===== config.mk =====
export PLATFORM = ihp-sg13g2
export DESIGN_NAME = mem_dump_reader
export DESIGN_NICKNAME = d
export VERILOG_FILES = /design/src/rtl/sparc_mem_pkg.sv /design/src/rtl/mfc_timeout_counter.sv /design/src/rtl/mem_dump_reader.sv
export SDC_FILE = /design/constraint.sdc
export NUM_CORES = 1
export LEC_CHECK = 0
export BUFFER_PORTS_ARGS = -buffer_cell sg13g2_buf_2
export CORE_UTILIZATION = 44
export CTS_CLUSTER_SIZE = 8
export DETAILED_ROUTE_END_ITERATION = 8
export PLACE_DENSITY = 0.69
export SKIP_CTS_REPAIR_TIMING = 1
export SYNTH_ARGS = -nofsm -noshare
export SYNTH_HDL_FRONTEND = slang
export SYNTH_SLANG_ARGS = --single-unit

===== constraint.sdc =====
create_clock -name Clk -period 4.95 [get_ports Clk]
set_input_delay 0.7425 -clock Clk [delete_from_list [all_inputs] [get_ports Clk]]
set_output_delay 0.7425 -clock Clk [all_outputs]
set_load 0.01 [all_outputs]

===== src/rtl/sparc_mem_pkg.sv =====
// rtl/sparc_mem_pkg.sv - shared RAM opcodes and dump-reader FSM encoding
package sparc_mem_pkg;

  localparam logic [5:0] OP_LOAD_WORD = 6'b000000;

  typedef enum logic [2:0] {
    ST_IDLE    = 3'd0,
    ST_REQ     = 3'd1,
    ST_RELEASE = 3'd2,
    ST_OUT     = 3'd3,
    ST_FINISH  = 3'd4
  } state_t;

endpackage


===== src/rtl/mfc_timeout_counter.sv =====
// rtl/mfc_timeout_counter.sv - per-phase cycle counter flagging a missing MFC edge
module mfc_timeout_counter #(
  parameter int TIMEOUT = 255
) (
  input  logic Clk,
  input  logic RESET,
  input  logic clear,
  input  logic enable,
  output logic expired
);

  localparam int CW = (TIMEOUT < 2) ? 1 : $clog2(TIMEOUT);

  logic [CW-1:0] cnt_q, cnt_d;

  // expired marks the last allowed cycle of the phase; the count saturates there
  assign expired = (cnt_q == CW'(TIMEOUT - 1));

  always_comb begin
    cnt_d = cnt_q;
    if (clear) begin
      cnt_d = '0;
    end else if (enable && !expired) begin
      cnt_d = cnt_q + 1'b1;
    end
  end

  always_ff @(posedge Clk or posedge RESET) begin
    if (RESET) begin
      cnt_q <= '0;
    end else begin
      cnt_q <= cnt_d;
    end
  end

endmodule


===== src/rtl/mem_dump_reader.sv =====
// rtl/mem_dump_reader.sv - reads a run of RAM words over a 4-phase MFC handshake and streams them out
module mem_dump_reader
  import sparc_mem_pkg::*;
#(
  parameter int ADDR_W  = 9,
  parameter int TIMEOUT = 255
) (
  input  logic              Clk,
  input  logic              RESET,
  input  logic              start,
  input  logic [ADDR_W-1:0] start_addr,
  input  logic [7:0]        word_count,
  output logic              RAM_enable,
  output logic [5:0]        RAM_OpCode,
  output logic [ADDR_W-1:0] ram_addr,
  input  logic [31:0]       ram_data_in,
  input  logic              MFC,
  output logic [31:0]       dump_data,
  output logic [ADDR_W-1:0] dump_addr,
  output logic              dump_valid,
  input  logic              dump_ready,
  output logic              busy,
  output logic              done,
  output logic              error
);

  state_t            state_q, state_d;
  logic [ADDR_W-1:0] addr_q, addr_d, next_addr, aligned_addr;
  logic [7:0]        remaining_q, remaining_d;
  logic              ram_enable_q, ram_enable_d;
  logic [5:0]        ram_opcode_q, ram_opcode_d;
  logic [ADDR_W-1:0] ram_addr_q, ram_addr_d;
  logic [31:0]       dump_data_q, dump_data_d;
  logic [ADDR_W-1:0] dump_addr_q, dump_addr_d;
  logic              dump_valid_q, dump_valid_d;
  logic              busy_q, busy_d;
  logic              done_q, done_d;
  logic              error_q, error_d;
  logic              tmo_expired;

  assign aligned_addr = {start_addr[ADDR_W-1:2], 2'b00};

  // Any state change restarts the count, so each phase gets its own budget
  mfc_timeout_counter #(.TIMEOUT(TIMEOUT)) u_timeout (
    .Clk    (Clk),
    .RESET  (RESET),
    .clear  (state_d != state_q),
    .enable ((state_q == ST_REQ) || (state_q == ST_RELEASE)),
    .expired(tmo_expired)
  );

  always_comb begin
    state_d      = state_q;
    addr_d       = addr_q;
    remaining_d  = remaining_q;
    ram_enable_d = ram_enable_q;
    ram_opcode_d = ram_opcode_q;
    ram_addr_d   = ram_addr_q;
    dump_data_d  = dump_data_q;
    dump_addr_d  = dump_addr_q;
    dump_valid_d = dump_valid_q;
    error_d      = error_q;
    next_addr    = addr_q + ADDR_W'(4);

    unique case (state_q)
      ST_IDLE: begin
        if (start) begin
          addr_d      = aligned_addr;
          remaining_d = word_count;
          error_d     = 1'b0;
          if (word_count == 8'd0) begin
            state_d = ST_FINISH;
          end else begin
            state_d      = ST_REQ;
            ram_enable_d = 1'b1;
            ram_opcode_d = OP_LOAD_WORD;
            ram_addr_d   = aligned_addr;
          end
        end
      end
      ST_REQ: begin
        if (MFC) begin
          dump_data_d  = ram_data_in;
          dump_addr_d  = addr_q;
          ram_enable_d = 1'b0;
          state_d      = ST_RELEASE;
        end else if (tmo_expired) begin
          error_d      = 1'b1;
          ram_enable_d = 1'b0;
          state_d      = ST_FINISH;
        end
      end
      ST_RELEASE: begin
        if (!MFC) begin
          dump_valid_d = 1'b1;
          state_d      = ST_OUT;
        end else if (tmo_expired) begin
          error_d = 1'b1;
          state_d = ST_FINISH;
        end
      end
      ST_OUT: begin
        if (dump_ready) begin
          dump_valid_d = 1'b0;
          remaining_d  = remaining_q - 8'd1;
          addr_d       = next_addr;
          if (remaining_q > 8'd1) begin
            state_d      = ST_REQ;
            ram_enable_d = 1'b1;
            ram_opcode_d = OP_LOAD_WORD;
            ram_addr_d   = next_addr;
          end else begin
            state_d = ST_FINISH;
          end
        end
      end
      ST_FINISH: state_d = ST_IDLE;
      default:   state_d = ST_IDLE;
    endcase

    busy_d = (state_d != ST_IDLE);
    done_d = (state_d == ST_FINISH);
  end

  always_ff @(posedge Clk or posedge RESET) begin
    if (RESET) begin
      state_q      <= ST_IDLE;
      addr_q       <= '0;
      remaining_q  <= '0;
      ram_enable_q <= 1'b0;
      ram_opcode_q <= '0;
      ram_addr_q   <= '0;
      dump_data_q  <= '0;
      dump_addr_q  <= '0;
      dump_valid_q <= 1'b0;
      busy_q       <= 1'b0;
      done_q       <= 1'b0;
      error_q      <= 1'b0;
    end else begin
      state_q      <= state_d;
      addr_q       <= addr_d;
      remaining_q  <= remaining_d;
      ram_enable_q <= ram_enable_d;
      ram_opcode_q <= ram_opcode_d;
      ram_addr_q   <= ram_addr_d;
      dump_data_q  <= dump_data_d;
      dump_addr_q  <= dump_addr_d;
      dump_valid_q <= dump_valid_d;
      busy_q       <= busy_d;
      done_q       <= done_d;
      error_q      <= error_d;
    end
  end

  assign RAM_enable = ram_enable_q;
  assign RAM_OpCode = ram_opcode_q;
  assign ram_addr   = ram_addr_q;
  assign dump_data  = dump_data_q;
  assign dump_addr  = dump_addr_q;
  assign dump_valid = dump_valid_q;
  assign busy       = busy_q;
  assign done       = done_q;
  assign error      = error_q;

endmodule


===== ihp-sg13g2_excerpts/config.mk =====
# Some lines of ihp-sg13g2/config.mk
# The design's config.mk overrides what is set with ?=.
export DONT_USE_CELLS += \
sg13g2_lgcp_1 \
sg13g2_sighold \
sg13g2_slgcp_1 \
sg13g2_dfrbp_2
export MIN_ROUTING_LAYER    ?= Metal2
export MAX_ROUTING_LAYER    ?= Metal5

===== ihp-sg13g2_excerpts/tech.lef =====
# Some lines of ihp-sg13g2/lef/sg13g2_tech.lef
LAYER Metal2
  TYPE ROUTING ;
  DIRECTION VERTICAL ;
  PITCH 0.48 ;
  WIDTH 0.20 ;
END Metal2
LAYER Metal3
  TYPE ROUTING ;
  DIRECTION HORIZONTAL ;
  PITCH 0.42 ;
  WIDTH 0.20 ;
END Metal3
LAYER Metal4
  TYPE ROUTING ;
  DIRECTION VERTICAL ;
  PITCH 0.48 ;
  WIDTH 0.20 ;
END Metal4
LAYER Metal5
  TYPE ROUTING ;
  DIRECTION HORIZONTAL ;
  PITCH 0.42 ;
  WIDTH 0.20 ;
END Metal5
# Some lines of ihp-sg13g2/lef/sg13g2_stdcell.lef
SITE CoreSite
  CLASS CORE ;
  SIZE 0.48 BY 3.78 ;
END CoreSite

===== ihp-sg13g2_excerpts/setRC.tcl =====
# Some lines of ihp-sg13g2/setRC.tcl
# Resistance in kohm and capacitance in pF, per um of wire. Final timing uses extracted values instead.
set_layer_rc -layer Metal2 -resistance 2.53519E-03 -capacitance 1.69121E-04
set_layer_rc -layer Metal3 -resistance 1.54329E-03 -capacitance 1.82832E-04
set_layer_rc -layer Metal4 -resistance 6.31424E-04 -capacitance 1.66454E-04
set_layer_rc -layer Metal5 -resistance 6.84051E-04 -capacitance 8.57431E-05
set_wire_rc -signal -resistance 2.07259E-03 -capacitance 1.73072E-04
set_wire_rc -clock -resistance 2.48603E-03 -capacitance 1.44812E-04

===== ihp-sg13g2_excerpts/cells.lib =====
/* An excerpt, not the whole library; the values are those that the flow read. Cells: for some kinds
   of gate, the type with the most instances after synthesis of the first run. It also covers part
   of the worst setup path after synthesis of the first run. Delay tables are given for some arcs of
   that path, cut to the rows and columns near its slews and loads. Of an arc's conditions, only
   those that set its delay on the path are kept. The other tables are samples, cut to their first
   index points. Other cells, attributes and tables are omitted. */
/* ihp-sg13g2/lib/sg13g2_stdcell_typ_1p20V_25C.lib */
library (sg13g2_stdcell_typ_1p20V_25C) {
  delay_model : table_lookup;
  capacitive_load_unit (1,pf);
  leakage_power_unit : "1pW";
  time_unit : "1ns";
  voltage_unit : "1V";
  nom_temperature : 25;
  nom_voltage : 1.2;
  operating_conditions (sg13g2_stdcell_typ_1p20V_25C) {
    process : 1;
    temperature : 25;
    voltage : 1.2;
  }
  lu_table_template (TIMING_DELAY_7x7ds1) {
    variable_1 : input_net_transition;
    variable_2 : total_output_net_capacitance;
  }
  power_lut_template (passive_POWER_7x1ds1) {
    variable_1 : input_transition_time;
  }
  cell (sg13g2_a21oi_1) {
    area : 9.072;
    cell_leakage_power : 114.477;
    pin (Y) {
      direction : "output";
      function : "!((A1*A2)+B1)";
    }
    pin (A1) {
      direction : "input";
      capacitance : 0.00301392;
    }
    pin (A2) {
      direction : "input";
      capacitance : 0.00304949;
    }
    pin (B1) {
      direction : "input";
      capacitance : 0.00287829;
    }
  }
  cell (sg13g2_a221oi_1) {
    area : 14.5152;
    pin (Y) {
      direction : "output";
      function : "!((A1*A2)+(B1*B2)+C1)";
      timing () {
        related_pin : "C1";
        timing_sense : negative_unate;
        timing_type : combinational;
        when : "(!A1 * !A2 * B1 * !B2)";
        cell_rise (TIMING_DELAY_7x7ds1) {
          index_1 ("0.0186, 0.0966");
          index_2 ("0.001, 0.0234");
          values ( \
            "0.0608354, 0.227885", \
            "0.0892334, 0.26018" \
          );
        }
      }
    }
    pin (A1) {
      direction : "input";
      capacitance : 0.00296655;
    }
    pin (A2) {
      direction : "input";
      capacitance : 0.00300247;
    }
    pin (B1) {
      direction : "input";
      capacitance : 0.00292453;
    }
    pin (B2) {
      direction : "input";
      capacitance : 0.00302059;
    }
    pin (C1) {
      direction : "input";
      capacitance : 0.0028559;
    }
  }
  cell (sg13g2_a22oi_1) {
    area : 10.8486;
    pin (Y) {
      direction : "output";
      function : "!((A1*A2)+(B1*B2))";
      timing () {
        related_pin : "A2";
        timing_sense : negative_unate;
        timing_type : combinational;
        when : "(A1 * B1)";
        cell_fall (TIMING_DELAY_7x7ds1) {
          index_1 ("0.0186, 0.0966");
          index_2 ("0.001, 0.0234");
          values ( \
            "0.0483823, 0.143352", \
            "0.0785711, 0.180684" \
          );
        }
      }
    }
    pin (A1) {
      direction : "input";
      capacitance : 0.00310361;
    }
    pin (A2) {
      direction : "input";
      capacitance : 0.00309569;
    }
    pin (B1) {
      direction : "input";
      capacitance : 0.00303787;
    }
    pin (B2) {
      direction : "input";
      capacitance : 0.00301539;
    }
  }
  cell (sg13g2_buf_4) {
    area : 14.5152;
    pin (X) {
      direction : "output";
      function : "A";
      timing () {
        related_pin : "A";
        timing_sense : positive_unate;
        timing_type : combinational;
        cell_rise (TIMING_DELAY_7x7ds1) {
          index_1 ("0.0966, 0.174, 0.3294, 0.6408");
          index_2 ("0.001, 0.0936");
          values ( \
            "0.112562, 0.189354", \
            "0.142069, 0.221334", \
            "0.186016, 0.270647", \
            "0.250398, 0.343617" \
          );
        }
        cell_fall (TIMING_DELAY_7x7ds1) {
          index_1 ("0.0186, 0.0966");
          index_2 ("0.001, 0.0936");
          values ( \
            "0.0624446, 0.126646", \
            "0.0998451, 0.165055" \
          );
        }
      }
    }
    pin (A) {
      direction : "input";
      capacitance : 0.00370215;
    }
  }
  cell (sg13g2_dfrbpq_1) {
    area : 48.9888;
    cell_leakage_power : 510.516;
    pin (Q) {
      direction : "output";
      function : "IQ";
    }
    pin (CLK) {
      direction : "input";
      capacitance : 0.00276968;
      internal_power () {
        rise_power (passive_POWER_7x1ds1) {
          index_1 ("0.0186, 0.0966, 0.174");
          values ( \
            "0.0110468, 0.0106605, 0.0106869" \
          );
        }
      }
    }
    pin (D) {
      direction : "input";
      capacitance : 0.00141962;
    }
    pin (RESET_B) {
      direction : "input";
      capacitance : 0.00508666;
    }
    ff (IQ,IQN) {
      clear : "RESET_B'";
      clocked_on : "CLK";
      next_state : "D";
    }
  }
  cell (sg13g2_mux2_1) {
    area : 18.144;
    cell_leakage_power : 246.339;
    pin (X) {
      direction : "output";
      function : "(!S*A0)+(S*A1)";
      timing () {
        related_pin : "S";
        timing_sense : negative_unate;
        timing_type : combinational;
        when : "(A0 * !A1)";
        cell_fall (TIMING_DELAY_7x7ds1) {
          index_1 ("0.0186, 0.0966");
          index_2 ("0.001, 0.0234, 0.039");
          values ( \
            "0.138607, 0.204684, 0.240811", \
            "0.171992, 0.237997, 0.274246" \
          );
        }
      }
    }
    pin (A0) {
      direction : "input";
      capacitance : 0.00278055;
    }
    pin (A1) {
      direction : "input";
      capacitance : 0.00288461;
    }
    pin (S) {
      direction : "input";
      capacitance : 0.00505031;
    }
  }
  cell (sg13g2_nor2b_1) {
    area : 9.072;
    pin (Y) {
      direction : "output";
      function : "!(A+!B_N)";
      timing () {
        related_pin : "B_N";
        timing_sense : positive_unate;
        timing_type : combinational;
        cell_rise (TIMING_DELAY_7x7ds1) {
          index_1 ("0.0186, 0.0966");
          index_2 ("0.001, 0.0234, 0.039");
          values ( \
            "0.0718906, 0.203199, 0.292994", \
            "0.105429, 0.236985, 0.327056" \
          );
        }
      }
    }
    pin (A) {
      direction : "input";
      capacitance : 0.00292348;
    }
    pin (B_N) {
      direction : "input";
      capacitance : 0.00226593;
    }
  }
  cell (sg13g2_o21ai_1) {
    area : 9.072;
    cell_leakage_power : 126.64;
    pin (Y) {
      direction : "output";
      function : "!((A1+A2)*B1)";
    }
    pin (A1) {
      direction : "input";
      capacitance : 0.00337155;
    }
    pin (A2) {
      direction : "input";
      capacitance : 0.0033406;
    }
    pin (B1) {
      direction : "input";
      capacitance : 0.00320963;
    }
  }
}

### Word-level counts from Yosys, hierarchy flattened

Index checks and enable logic that the tools add are counted.

| storage, ports and cells | value |
|---|---|
| output and inout port bits | 61 |
| logic and storage cells | 89 |
| register bits after elaboration | 89 |
| input port bits | 54 |

| operators by class | value |
|---|---|
| multiplexer cells | 41 |
| eq/ne operators | 14 |
| reduce and logical (&&, ||, !) cells | 17 |
| add/sub/neg operators | 3 |
| magnitude comparators | 1 |

Operator list:

| kind | number |
|---|---|
| $mux 9 | 6 |
| $pmux 9 s2 | 2 |
| $mux 8 | 4 |
| $mux 6 | 4 |
| $mux 3 | 7 |
| $pmux 8 s2 | 1 |
| $ne 2x2->1 const B | 7 |
| $mux 1 | 12 |
| $pmux 3 s4 | 1 |
| $pmux 6 s2 | 1 |
| $add 9x3->9 const B | 1 |
| $reduce_bool 3->1 | 3 |
| $add 8x1->8 const B | 1 |
| $eq 8x8->1 const B | 1 |
| $gt 8x1->1 const B | 1 |
| $logic_not 8->1 | 1 |
| $sub 8x1->8 const B | 1 |
| $eq 3x2->1 const B | 2 |
| $pmux 1 s3 | 2 |
| $reduce_and 3->1 | 2 |
| $reduce_and 6->1 | 1 |
| $reduce_bool 2->1 | 3 |
| $reduce_and 5->1 | 1 |
| $reduce_and 4->1 | 1 |
| 10 further kinds | 10 |

### Logic depth before layout (Yosys ltp)

Gate-level depths: netlist of the first run.

| depth | value |
|---|---|
| depth in word-level cells | 6 |
| gate-level depth with buffers | 8 |
| mapped depth without buffers | 5 |

### Modules after synthesis

From an unflattened synthesis of the first run, not the netlist that was laid out.

| second synthesis, totals | value |
|---|---|
| cells, all modules | 347 |
| area, all modules | 7025.1 µm² |

Modules (own cells, without submodules):

| module | times used | cells an instance | seq. area each (µm²) | area an instance (µm²) |
|---|---|---|---|---|
| mem_dump_reader | 1 | 306 | 3625.2 | 6304.8 |
| mfc_timeout_counter | 1 | 41 | 391.9 | 720.3 |

### Worst setup path after synthesis of the first run

No wires, ideal clock.

| path | value |
|---|---|
| kind | in2reg |
| from | in start |
| to | reg ram_addr_q[3] (netlist: ram_addr[3]) |
| path buffers | 2 |
| setup slack | 3318 ps |
| cell stages on the path | 6 |
| arrival time | 1510 ps |
| library setup time | 122 ps |
| required time | 4828 ps |
| path through | nor2b_1 a22oi_1 buf_4 a221oi_1 buf_4 mux2_1 |

| on the way | value |
|---|---|
| longest elaborated chain between the ends | 2 |

Ends and longest elaborated chain:

| element | RTL line | source |
|---|---|---|
| from (decl) | mem_dump_reader.sv:10 | `input logic start,` |
| $ne 2x2->1 (no line) | - |  |
| $reduce_and 5->1 (no line) | - |  |
| to (signal assigned) | mem_dump_reader.sv:145 | `ram_addr_q <= ram_addr_d;` |
| to (decl) | mem_dump_reader.sv:32 | `logic [ADDR_W-1:0] ram_addr_q, ram_addr_d;` |

Every way passes these cells.
A chain may end at the register's enable or synchronous reset.

### Final worst setup path of the first run

| path | value |
|---|---|
| from | in start |
| to | reg ram_addr_q[7] (netlist: ram_addr[7]) |

The elaborated chain is that of the path after synthesis.

### The excerpt's cells in the synthesized netlist of the first run

Instances and area:

| library cell | number | area of all instances (µm²) |
|---|---|---|
| dfrbpq_1 | 82 | 4017.1 |
| mux2_1 | 52 | 943.5 |
| a21oi_1 | 27 | 244.9 |
| o21ai_1 | 26 | 235.9 |
| a22oi_1 | 7 | 75.9 |
| buf_4 | 4 | 58.1 |
| a221oi_1 | 3 | 43.5 |
| nor2b_1 | 3 | 27.2 |
| other types (25) | 157 | 1487.8 |
| all cells | 361 | 7134.0 |

### Worst setup path after synthesis of the first run, arc by arc

No wires, ideal clock.

| start of the path | value |
|---|---|
| kind | in2reg |
| arrival at the input port | 0.7425 ns |

Arcs:

| library cell | arc | transitions | input transition (ns) | output load (pF) | cell delay (ns) | output arrival (ns) |
|---|---|---|---|---|---|---|
| nor2b_1 | B_N -> Y | rise -> rise | 0.0000 | 0.0088 | 0.1098 | 0.8523 |
| a22oi_1 | A2 -> Y | rise -> fall | 0.0934 | 0.0036 | 0.0889 | 0.9412 |
| buf_4 | A -> X | fall -> fall | 0.0595 | 0.0277 | 0.1007 | 1.0419 |
| a221oi_1 | C1 -> Y | fall -> rise | 0.0370 | 0.0090 | 0.1272 | 1.1691 |
| buf_4 | A -> X | rise -> rise | 0.1802 | 0.0438 | 0.1806 | 1.3497 |
| mux2_1 | S -> X | rise -> fall | 0.0653 | 0.0014 | 0.1599 | 1.5096 |

| end of the path | value |
|---|---|
| arrival time | 1.5096 ns |
| required time | 4.8280 ns |
| setup slack | 3.3185 ns |

==> results.py, run 1 <==
metrics = {
    "power": {
        "p_int_mw": 1.92,
        "switching_share_pct": 26.1,
        "comb_power_share_pct": 30.0,
        "irDropWorstVdd_mv": 4.09,
        "pwr-share-seq_pct": 53.3,
        "p_switching_mw": 0.676,
        "p_total_mw": 2.59,
        "p_leak_nw": 503,
        "power.density_mw_per_mm2": 301,
        "clkPwrFrac_pct": 16.7,
    },
    "setup_path": {
        "worstSetupPathType": "input pin to flop",
        "cp_data_arrival_time_ns": 1.96,
        "cp_num_buf_inv": 2,
        "required_ns": 5.16,
        "crit_fanout": 6,
        "endpoint_kind": "flop",
        "crit_path_start_kind": "input pin",
        "worstPathCellList": "buf_2, nor2b_1, a22oi_1, a221oi_1, buf_1, mux2_1",
        "cp_top_family": "compound AO/OA/AOI/OAI gates",
        "cp_slowest_cell": "a221oi_1",
        "slowest_delay_ns": 0.36,
    },
    "synthesis": {
        "synth_cell_types": 33,
        "synth_compound_area_share_pct": 8.95,
        "synth_comb_area_leader": "simple AND/OR/NAND/NOR gates",
        "syn_inst": 361,
        "synth_mux_area_share_pct": 13.2,
        "synth_ff_type": "dfrbpq_1",
        "synth_area_per_cell_sq_um": 19.8,
        "yosys.area_share.simple_pct": 13.8,
        "syn-cell-area_sq_mm": 0.00713,
        "synth_seq_cells": 82,
        "yosysWarnings": 1,
        "yosys.area_share.xor_xnor_pct": 3.05,
        "seq_area_frac_synth_pct": 56.3,
    },
    "global_routing": {
        "overflow": 0,
        "grt_pass1_wl_mm": 20.9,
        "antenna_found_initial": 0,
        "grt.total_usage_pct": 6.94,
        "grt_pass1_vias": 3233,
        "grt_max_degree": 17,
    },
    "worst_hold_path": {
        "worstHoldPathType": "flop to flop",
    },
    "timing": {
        "tightestPinTransition_ns": 0.479,
        "min_period_over_period_pct": 35.5,
        "tns_ns": 0,
        "slew_headroom_pct": 80.9,
        "setup_viol": 0,
        "fmax_mhz": 570,
        "report.final.slew_viol_count": 0,
        "finalHoldViolations": 0,
        "drv_fanout": 1,
        "period_needed_ns": 1.76,
        "clock_skew_ns": 0.00644,
        "worst_hold_slack_ns": 0.286,
        "rsz0062_at_grt": "false",
    },
    "die": {
        "num_tap_cells": 0,
        "start_util_pct": 45.1,
        "die_h_um": 162,
        "num_rows": 33,
        "core_sq_mm": 0.0158,
        "die_w_um": 162,
        "io-pin-count": 115,
        "fp.dieArea_sq_mm": 0.0264,
    },
    "cells_and_area": {
        "drive_gt1_share_pct": 25.1,
        "antenna_cells": 0,
        "syn2layout_area_growth_pct": 20.8,
        "nets": 556,
    },
    "run_status": {
        "status": "finished with violations",
        "violations": "max-fanout violations",
    },
    "detailed_routing": {
        "vias_per_cell": 5.88,
        "route.detailed.drc": 0,
        "wl_mm": 13.4,
        "dr.pass1.iters": 4,
        "drtIter0Drc": 111,
        "wl_per_cell_um": 26.0,
        "vias": 3023,
        "ant_nets": 0,
    },
    "clock_network": {
        "clkTransAtPathRegs_ns": 0.03,
        "numCtsBuffers": 17,
        "cts_tree": "done",
        "cts.sinks": 82,
        "clkLatencyLatePin_ns": 0.33,
        "htree_num_levels": 4,
        "clock-root-buffer": "buf_4",
        "cts_buffer_depth": 2,
    },
    "placed_design": {
        "io_buffers": 106,
        "place_congestion": 0.508,
        "dpl.hpwl_mm": 10.3,
    },
    "flow_run": {
        "maxCapViolCount": 0,
    },
}
## Yosys cell counts (8+ instances only)
library cell	n	share of area (%)
dfrbpq_1	82	56
mux2_1	52	13
a21oi_1	27	3.4
o21ai_1	26	3.3
nor2_1	25	2.5
nand2_1	17	1.7
inv_1	14	1.1
and2_1	11	1.4
buf_1	11	1.1
buf_2	10	1.3
nand3_1	9	1.1
nand2b_1	8	1.0
xor2_1	8	1.6
## registers in the layout, indices dropped and copies added, names as in the netlist
| register | cells |
|---|---|
| dump_addr | 9 |
| error | 1 |
| dump_data | 32 |
| RAM_enable | 1 |
| addr_q | 9 |
| u_timeout.cnt_q | 8 |
| dump_valid | 1 |
| busy | 1 |
| done | 1 |
| remaining_q | 8 |
| ram_addr | 9 |
| state_q | 2 |
## layout by cell type, fill, tap and decap left out, drive strengths merged, types with 3 or more instances in the layout
master	count
a21o	3
a21oi	27
a221oi	3
a22oi	7
and2	11
and3	3
buf	160
dfrbpq	82
inv	28
mux2	52
nand2	17
nand2b	8
nand3	9
nand4	3
nor2	26
nor2b	5
nor3	5
nor4	10
o21ai	26
tielo	6
xnor2	7
xor2	8
## metrics by stage
stage,utilization [%],setup slack [ns],area [sq um],std cells
6_report,54.5,3.19,8620,514
5_1_grt,54.5,3.11,8620,514
4_1_cts,54.5,3.19,8620,514
3_5_place_dp,51.5,2.85,8150,483
3_3_place_gp,51.5,2.88,8150,483
2_1_floorplan,-,2.58,7170,366
## worst reg2reg max path, stage by stage, from the launching register on
cell and delay (ns):
dfrbpq_1 0.22, buf_1 0.16, nor2b_1 0.15, a22oi_1 0.18, a221oi_1 0.36, buf_1 0.27
mux2_1 0.20
## area by class of cell
| cell class | instances | area [sq um] |
|---|---|---|
| fill | 857 | 7190 |
| sequential | 82 | 4020 |
| multi-input combinational | 238 | 2780 |
| timing repair buffer | 143 | 1230 |
| clock buffer | 17 | 392 |
| clock inverter | 14 | 76.2 |
| inverter | 14 | 76.2 |
| tie | 6 | 43.5 |
## cells by family (layout without fill, tap and decap cells)
| kind of cell | after synthesis | count (layout) |
|---|---|---|
| other cells | 1 | 6 |
| simple gates | 105 | 105 |
| mux | 52 | 52 |
| flops | 82 | 82 |
| buf+inv | 40 | 188 |
| xor+xnor | 15 | 15 |
| compound gates | 66 | 66 |
## path summary, 6_finish.rpt
path                         startpoint            endpoint  slack [ns]  cells past startpoint
max in group asynchronous         RESET  u_timeout.cnt_q[5]        3.24                      7
max reg2reg                  state_q[1]         ram_addr[7]        3.29                      6
min reg2reg                dump_addr[3]        dump_addr[3]        0.29                      2
min                        dump_addr[3]        dump_addr[3]        0.29                      2
max                               start         ram_addr[7]        3.19                      6
min in group asynchronous         RESET       dump_data[26]        0.69                      2
## power by group through the flow
stage               sequential (mW)  combinational (mW)  clock, mW
floorplan                      1.41               0.501          0
global placement               1.38               0.771          0
detailed placement             1.39               0.781          0
CTS                            1.38               0.787      0.440
global route                   1.41               0.866      0.469
finish                         1.38               0.779      0.432
## per-layer routing
metal	wire length [um]	share of wire [%]	GRT usage [%]	up-vias
Metal1	-	-	-	1602
Metal2	7230	54	17.5	1392
Metal3	6020	45	11.0	29
Metal4	132	0.99	0	0
Metal5	0	0	0	-
Note: power is estimated with default switching activity, not from simulation.
==> run 2: changes to the inputs <==
--- a/config.mk
+++ b/config.mk
@@ -9,7 +9,7 @@
 export CORE_UTILIZATION = 44
 export CTS_CLUSTER_SIZE = 8
 export DETAILED_ROUTE_END_ITERATION = 8
-export PLACE_DENSITY = 0.69
+export PLACE_DENSITY = 0.72
 export SKIP_CTS_REPAIR_TIMING = 1
 export SYNTH_ARGS = -nofsm -noshare
 export SYNTH_HDL_FRONTEND = slang
==> constraint.sdc (replaced) <==
create_clock -name Clk -period 1.6 [get_ports Clk]
set_input_delay 0.24 -clock Clk [delete_from_list [all_inputs] [get_ports Clk]]
set_output_delay 0.24 -clock Clk [all_outputs]
set_load 0.01 [all_outputs]
==> run 2 against run 1 <==
  * Total power rose to 3.1 times the previous value
  * Global-route usage barely moved
  * Register-to-register slack got worse by 3.1 ns
  * Sequential cell count did not move
  * Critical endpoint is now u_timeout.cnt_q[2]
  * Sequential share of layout area fell by 0.48 points
  * The flow still finishes with violations (max-fanout violations)
  * Sequential power rose to 3.1 times the previous value
  * Core utilization rose by 0.56 points
  * Worst setup slack got worse by 3.0 ns
  * Wire length rose by 1.9%
  * Non-clock buffer count rose by 8
  * Clock power rose to 3.1 times the previous value
  * First-iteration DRC count rose by 28%
  * Highest routed layer unchanged
==> results.py, run 2 (synthesis results as in run 1) <==
metrics = {
    "detailed_routing": {
        "dr.pass1.iters": 4,
        "ant_nets": 0,
        "route.layer.metal2.wl_mm": 7.30,
        "vias": 3026,
        "metal3_length_mm": 6.12,
        "wl_per_cell_um": 26.1,
        "dr_wl_metal4_um": 212,
        "wl_mm": 13.6,
        "top_layer_used": "Metal4",
        "drtIter0Drc": 142,
        "vias_per_cell": 5.80,
        "route.detailed.drc": 0,
    },
    "power": {
        "p_leak_nw": 497,
        "power.density_mw_per_mm2": 930,
        "irDropWorstVdd_mv": 12.6,
    },
    "timing": {
        "tightestPinTransition_ns": 0.402,
        "drv_fanout": 1,
        "clock_skew_ns": 0.00372,
        "finalHoldViolations": 0,
        "min_period_over_period_pct": 88.2,
        "period_needed_ns": 1.41,
        "setup_viol": 0,
        "rsz0062_at_grt": "false",
        "report.final.slew_viol_count": 0,
        "fmax_mhz": 708,
        "tns_ns": 0,
        "slew_headroom_pct": 84.0,
    },
    "die": {
        "die_w_um": 162,
        "num_tap_cells": 0,
        "die_h_um": 162,
        "fp.dieArea_sq_mm": 0.0264,
        "io-pin-count": 115,
        "start_util_pct": 45.1,
        "num_rows": 33,
        "core_sq_mm": 0.0158,
    },
    "flow_run": {
        "maxCapViolCount": 0,
    },
    "cells_and_area": {
        "nets": 564,
        "mostFrequentLayoutCell": "buf_2",
        "antenna_cells": 0,
        "largest_reg_flops": 32,
        "final_cell_mix": "114 x buf_2, 82 x dfrbpq_1, 52 x mux2_1, 35 x buf_1",
        "fin_area_sq_mm": 0.00871,
        "finalNonFillerCells": 522,
        "drive_gt1_share_pct": 26.8,
        "syn2layout_area_growth_pct": 22.0,
    },
    "global_routing": {
        "grt.total_usage_pct": 6.95,
        "grt_pass1_wl_mm": 20.7,
        "grt_max_degree": 17,
        "overflow": 0,
        "antenna_found_initial": 0,
        "grt_pass1_vias": 3119,
    },
    "worst_hold_path": {
        "worstHoldPathCells": 2,
        "hold_path_end": "dump_data[2]",
        "min-delay-start": "ram_data_in[2]",
        "worstHoldPathType": "input pin to flop",
    },
    "setup_path": {
        "reg2reg_to": "u_timeout.cnt_q[2]",
        "cp_top_family": "buffers and inverters",
        "cp_data_arrival_time_ns": 1.63,
        "endpoint_kind": "flop",
        "r2r-start": "state_q[0]",
        "slowest_delay_ns": 0.28,
        "cp_slowest_cell": "nor4_1",
        "worstSetupPathType": "flop to flop",
        "required_ns": 1.82,
        "cp_num_buf_inv": 3,
        "crit_fanout": 8,
        "worstPathCellList": "buf_1, inv_1, nor4_1, o21ai_1, nand4_1, buf_1, nor2_1",
        "crit_top_cell": "buf_1",
        "reg2reg_depth": 7,
        "worstSetupStartpoint": "state_q[0]",
        "reg2reg_slack_ns": 0.19,
        "crit_path_start_kind": "flop",
        "cp_num_cells": 7,
    },
    "clock_network": {
        "cts.sinks": 82,
        "cts_tree": "done",
        "clkLatencyLatePin_ns": 0.33,
        "clkTransAtPathRegs_ns": 0.04,
        "numCtsBuffers": 17,
        "clock-root-buffer": "buf_4",
        "htree_num_levels": 4,
        "cts_buffer_depth": 2,
    },
    "run_status": {
        "violations": "max-fanout violations",
        "status": "finished with violations",
    },
    "placed_design": {
        "place_congestion": 0.498,
        "io_buffers": 106,
        "placed_cell_area_sq_mm": 0.00824,
        "dp.cells": 491,
        "dpl.hpwl_mm": 10.7,
    },
}
run 2: layout make-up:
cell class,instances,area (sq um)
Inverter,14,78.0
Tie cell,6,43.5
Sequential cell,82,4020
Multi-Input combinational cell,238,2780
Fill cell,867,7100
Clock buffer,17,392
Timing Repair Buffer,151,1320
Clock inverter,14,76.2
run 2: layer usage:
layer,vias up,global-route usage (%)
Metal3,54,11.1
Metal1,1625,-
Metal5,-,0
Metal2,1347,17.2
Metal4,0,0.173
run 2: per-stage QoR:
stage / setup WS (ns) / total power, mW / hold WS, ns / utilization [%]
after CTS: 0.210 / 8.15 / 0.0794 / 55.1
after global placement: 0.266 / 6.73 / 0.271 / 52.1
final: 0.189 / 8.10 / 0.0940 / 55.1
after floorplan: 0.438 / 5.90 / 0.265 / -
after detailed placement: 0.223 / 6.79 / 0.278 / 52.1
after global routing: 0.0777 / 8.55 / 0.0596 / 55.1
run 2: report_power, final:
| group | total (mW) | internal (mW) | switching (mW) |
|---|---|---|---|
| Sequential | 4.28 | 3.93 | 0.344 |
| Combinational | 2.47 | 1.26 | 1.21 |
| Clock | 1.35 | 0.780 | 0.565 |
run 2: how the worst max path moves through the flow:
stage | to | slack [ns]
2_1_floorplan | RAM_enable | 0.44
3_3_place_gp | ram_addr[2] | 0.27
3_5_place_dp | u_timeout.cnt_q[2] | 0.22
4_1_cts | u_timeout.cnt_q[2] | 0.21
5_1_grt | u_timeout.cnt_q[6] | 0.08
6_report | u_timeout.cnt_q[2] | 0.19
==> run 3: changes to the inputs <==
--- a/config.mk
+++ b/config.mk
@@ -9,8 +9,10 @@
 export CORE_UTILIZATION = 44
 export CTS_CLUSTER_SIZE = 8
 export DETAILED_ROUTE_END_ITERATION = 8
+export GPL_TIMING_DRIVEN = 0
 export PLACE_DENSITY = 0.72
 export SKIP_CTS_REPAIR_TIMING = 1
 export SYNTH_ARGS = -nofsm -noshare
 export SYNTH_HDL_FRONTEND = slang
 export SYNTH_SLANG_ARGS = --single-unit
+export TNS_END_PERCENT = 5
==> run 3 against run 2 <==
  * The run still ends with max-fanout violations unresolved
  * Critical endpoint is now ram_addr[2]
  * Cell area grew 2.6%
  * Wire length grew 8.0%
  * Die area is the same
  * Worst setup slack lost 0.076 ns
  * Core utilization grew 1.4 points
  * Maximum frequency shrank 5.1%
  * Clock power is essentially flat
==> results.py, run 3 (synthesis results as in run 1) <==
metrics = {
    "run_status": {
        "status": "finished with violations",
        "violations": "max-fanout violations",
    },
    "detailed_routing": {
        "vias_per_cell": 5.96,
        "dr.pass1.iters": 4,
        "route.detailed.drc": 0,
        "ant_nets": 0,
        "drtIter0Drc": 248,
        "wl_mm": 14.7,
        "vias": 3224,
        "wl_per_cell_um": 27.2,
    },
    "die": {
        "fp.dieArea_sq_mm": 0.0264,
        "num_tap_cells": 0,
        "io-pin-count": 115,
        "die_w_um": 162,
        "core_sq_mm": 0.0158,
        "num_rows": 33,
        "start_util_pct": 45.1,
        "die_h_um": 162,
    },
    "power": {
        "power.density_mw_per_mm2": 930,
        "p_total_mw": 8.31,
        "p_leak_nw": 487,
        "irDropWorstVdd_mv": 16.1,
    },
    "cells_and_area": {
        "finalNonFillerCells": 541,
        "final_cell_mix": "126 x buf_2, 81 x dfrbpq_1, 52 x mux2_1, 35 x buf_1",
        "fin_util_pct": 56.5,
        "fin_area_sq_mm": 0.00893,
        "nets": 583,
        "mostFrequentLayoutCell": "buf_2",
        "largest_reg_flops": 32,
        "drive_gt1_share_pct": 29.8,
        "syn2layout_area_growth_pct": 25.2,
        "antenna_cells": 0,
        "fillCellCount": 847,
    },
    "clock_network": {
        "cts.sinks": 82,
        "clkLatencyLatePin_ns": 0.33,
        "cts_tree": "done",
        "numCtsBuffers": 17,
        "cts_buffer_depth": 2,
        "clkTransAtPathRegs_ns": 0.03,
        "htree_num_levels": 4,
        "clock-root-buffer": "buf_4",
    },
    "flow_run": {
        "maxCapViolCount": 0,
    },
    "setup_path": {
        "worstSetupPathType": "flop to flop",
        "required_ns": 1.82,
        "endpoint_kind": "flop",
        "cp_data_arrival_time_ns": 1.70,
        "crit_path_start_kind": "flop",
        "crit_fanout": 8,
    },
    "global_routing": {
        "grt_max_degree": 17,
        "grt_pass1_wl_mm": 22.5,
        "overflow": 0,
        "grt_pass1_vias": 3306,
        "grt.total_usage_pct": 7.53,
        "antenna_found_initial": 0,
    },
    "timing": {
        "clock_skew_ns": 0.00636,
        "drv_fanout": 1,
        "worst_hold_slack_ns": 0.0981,
        "tightestPinTransition_ns": 0.341,
        "period_needed_ns": 1.49,
        "setup_slack_ns": 0.112,
        "setup_viol": 0,
        "min_period_over_period_pct": 93.0,
        "rsz0062_at_grt": "false",
        "fmax_mhz": 672,
        "tns_ns": 0,
        "report.final.slew_viol_count": 0,
        "finalHoldViolations": 0,
        "slew_headroom_pct": 86.4,
    },
    "placed_design": {
        "dp.cells": 503,
        "dpl.hpwl_mm": 11.5,
        "dp_slack_ns": -0.202,
        "place_congestion": 0.499,
        "io_buffers": 106,
        "placed_cell_area_sq_mm": 0.00836,
    },
    "worst_hold_path": {
        "worstHoldPathType": "input pin to flop",
    },
}
[run 3: changes by cell type in the layout (fill, tap and decap cells not counted), sizes merged]
cell,delta
buf,+19
[run 3: path summary, 6_finish.rpt]
| kind | start | end | slack (ns) | depth (start not counted) |
|---|---|---|---|---|
| worst max-delay path | state_q[1] | ram_addr[2] | 0.11 | 10 |
| worst min-delay path | ram_data_in[3] | dump_data[3] | 0.1 | 2 |
| worst max register to register | state_q[1] | ram_addr[2] | 0.11 | 10 |
| worst min register to register | dump_addr[3] | dump_addr[3] | 0.29 | 2 |
| max in group asynchronous | RESET | dump_addr[1] | 0.72 | 5 |
| min in group asynchronous | RESET | remaining_q[7] | 0.28 | 3 |
[run 3: routing by layer]
layer | share of wire, % | vias up | global-route usage (%) | wire (um)
Metal1 | - | 1665 | - | -
Metal2 | 51 | 1494 | 18.6 | 7440
Metal3 | 47 | 65 | 12.1 | 6900
Metal4 | 2.6 | 0 | 0.104 | 378
Metal5 | 0 | - | 0 | 0
[run 3: area by class of cell]
type                            instances  area [sq um]  area share, %
Sequential cell                        82          4020           45.0
Multi-Input combinational cell        238          2790           31.2
Timing Repair Buffer                  144          1280           14.4
Clock buffer                           17           392           4.39
Buffer                                 26           254           2.84
Inverter                               14          78.0          0.874
Clock inverter                         14          76.2          0.853
Tie cell                                6          43.5          0.488
[run 3: report_power, final]
group	total (mW)	internal (mW)	switching [mW]
sequential	4.26	3.93	0.329
combinational	2.72	1.41	1.31
clock	1.33	0.779	0.547
total	8.31	6.12	2.18
[run 3: critical path: stages, from the launching register on]
cell      delay, ns
dfrbpq_1       0.17
buf_4          0.08
buf_2          0.12
nor2b_2        0.15
a22oi_1        0.07
buf_4          0.10
buf_4          0.10
a221oi_1       0.14
buf_4          0.16
buf_4          0.12
mux2_1         0.17
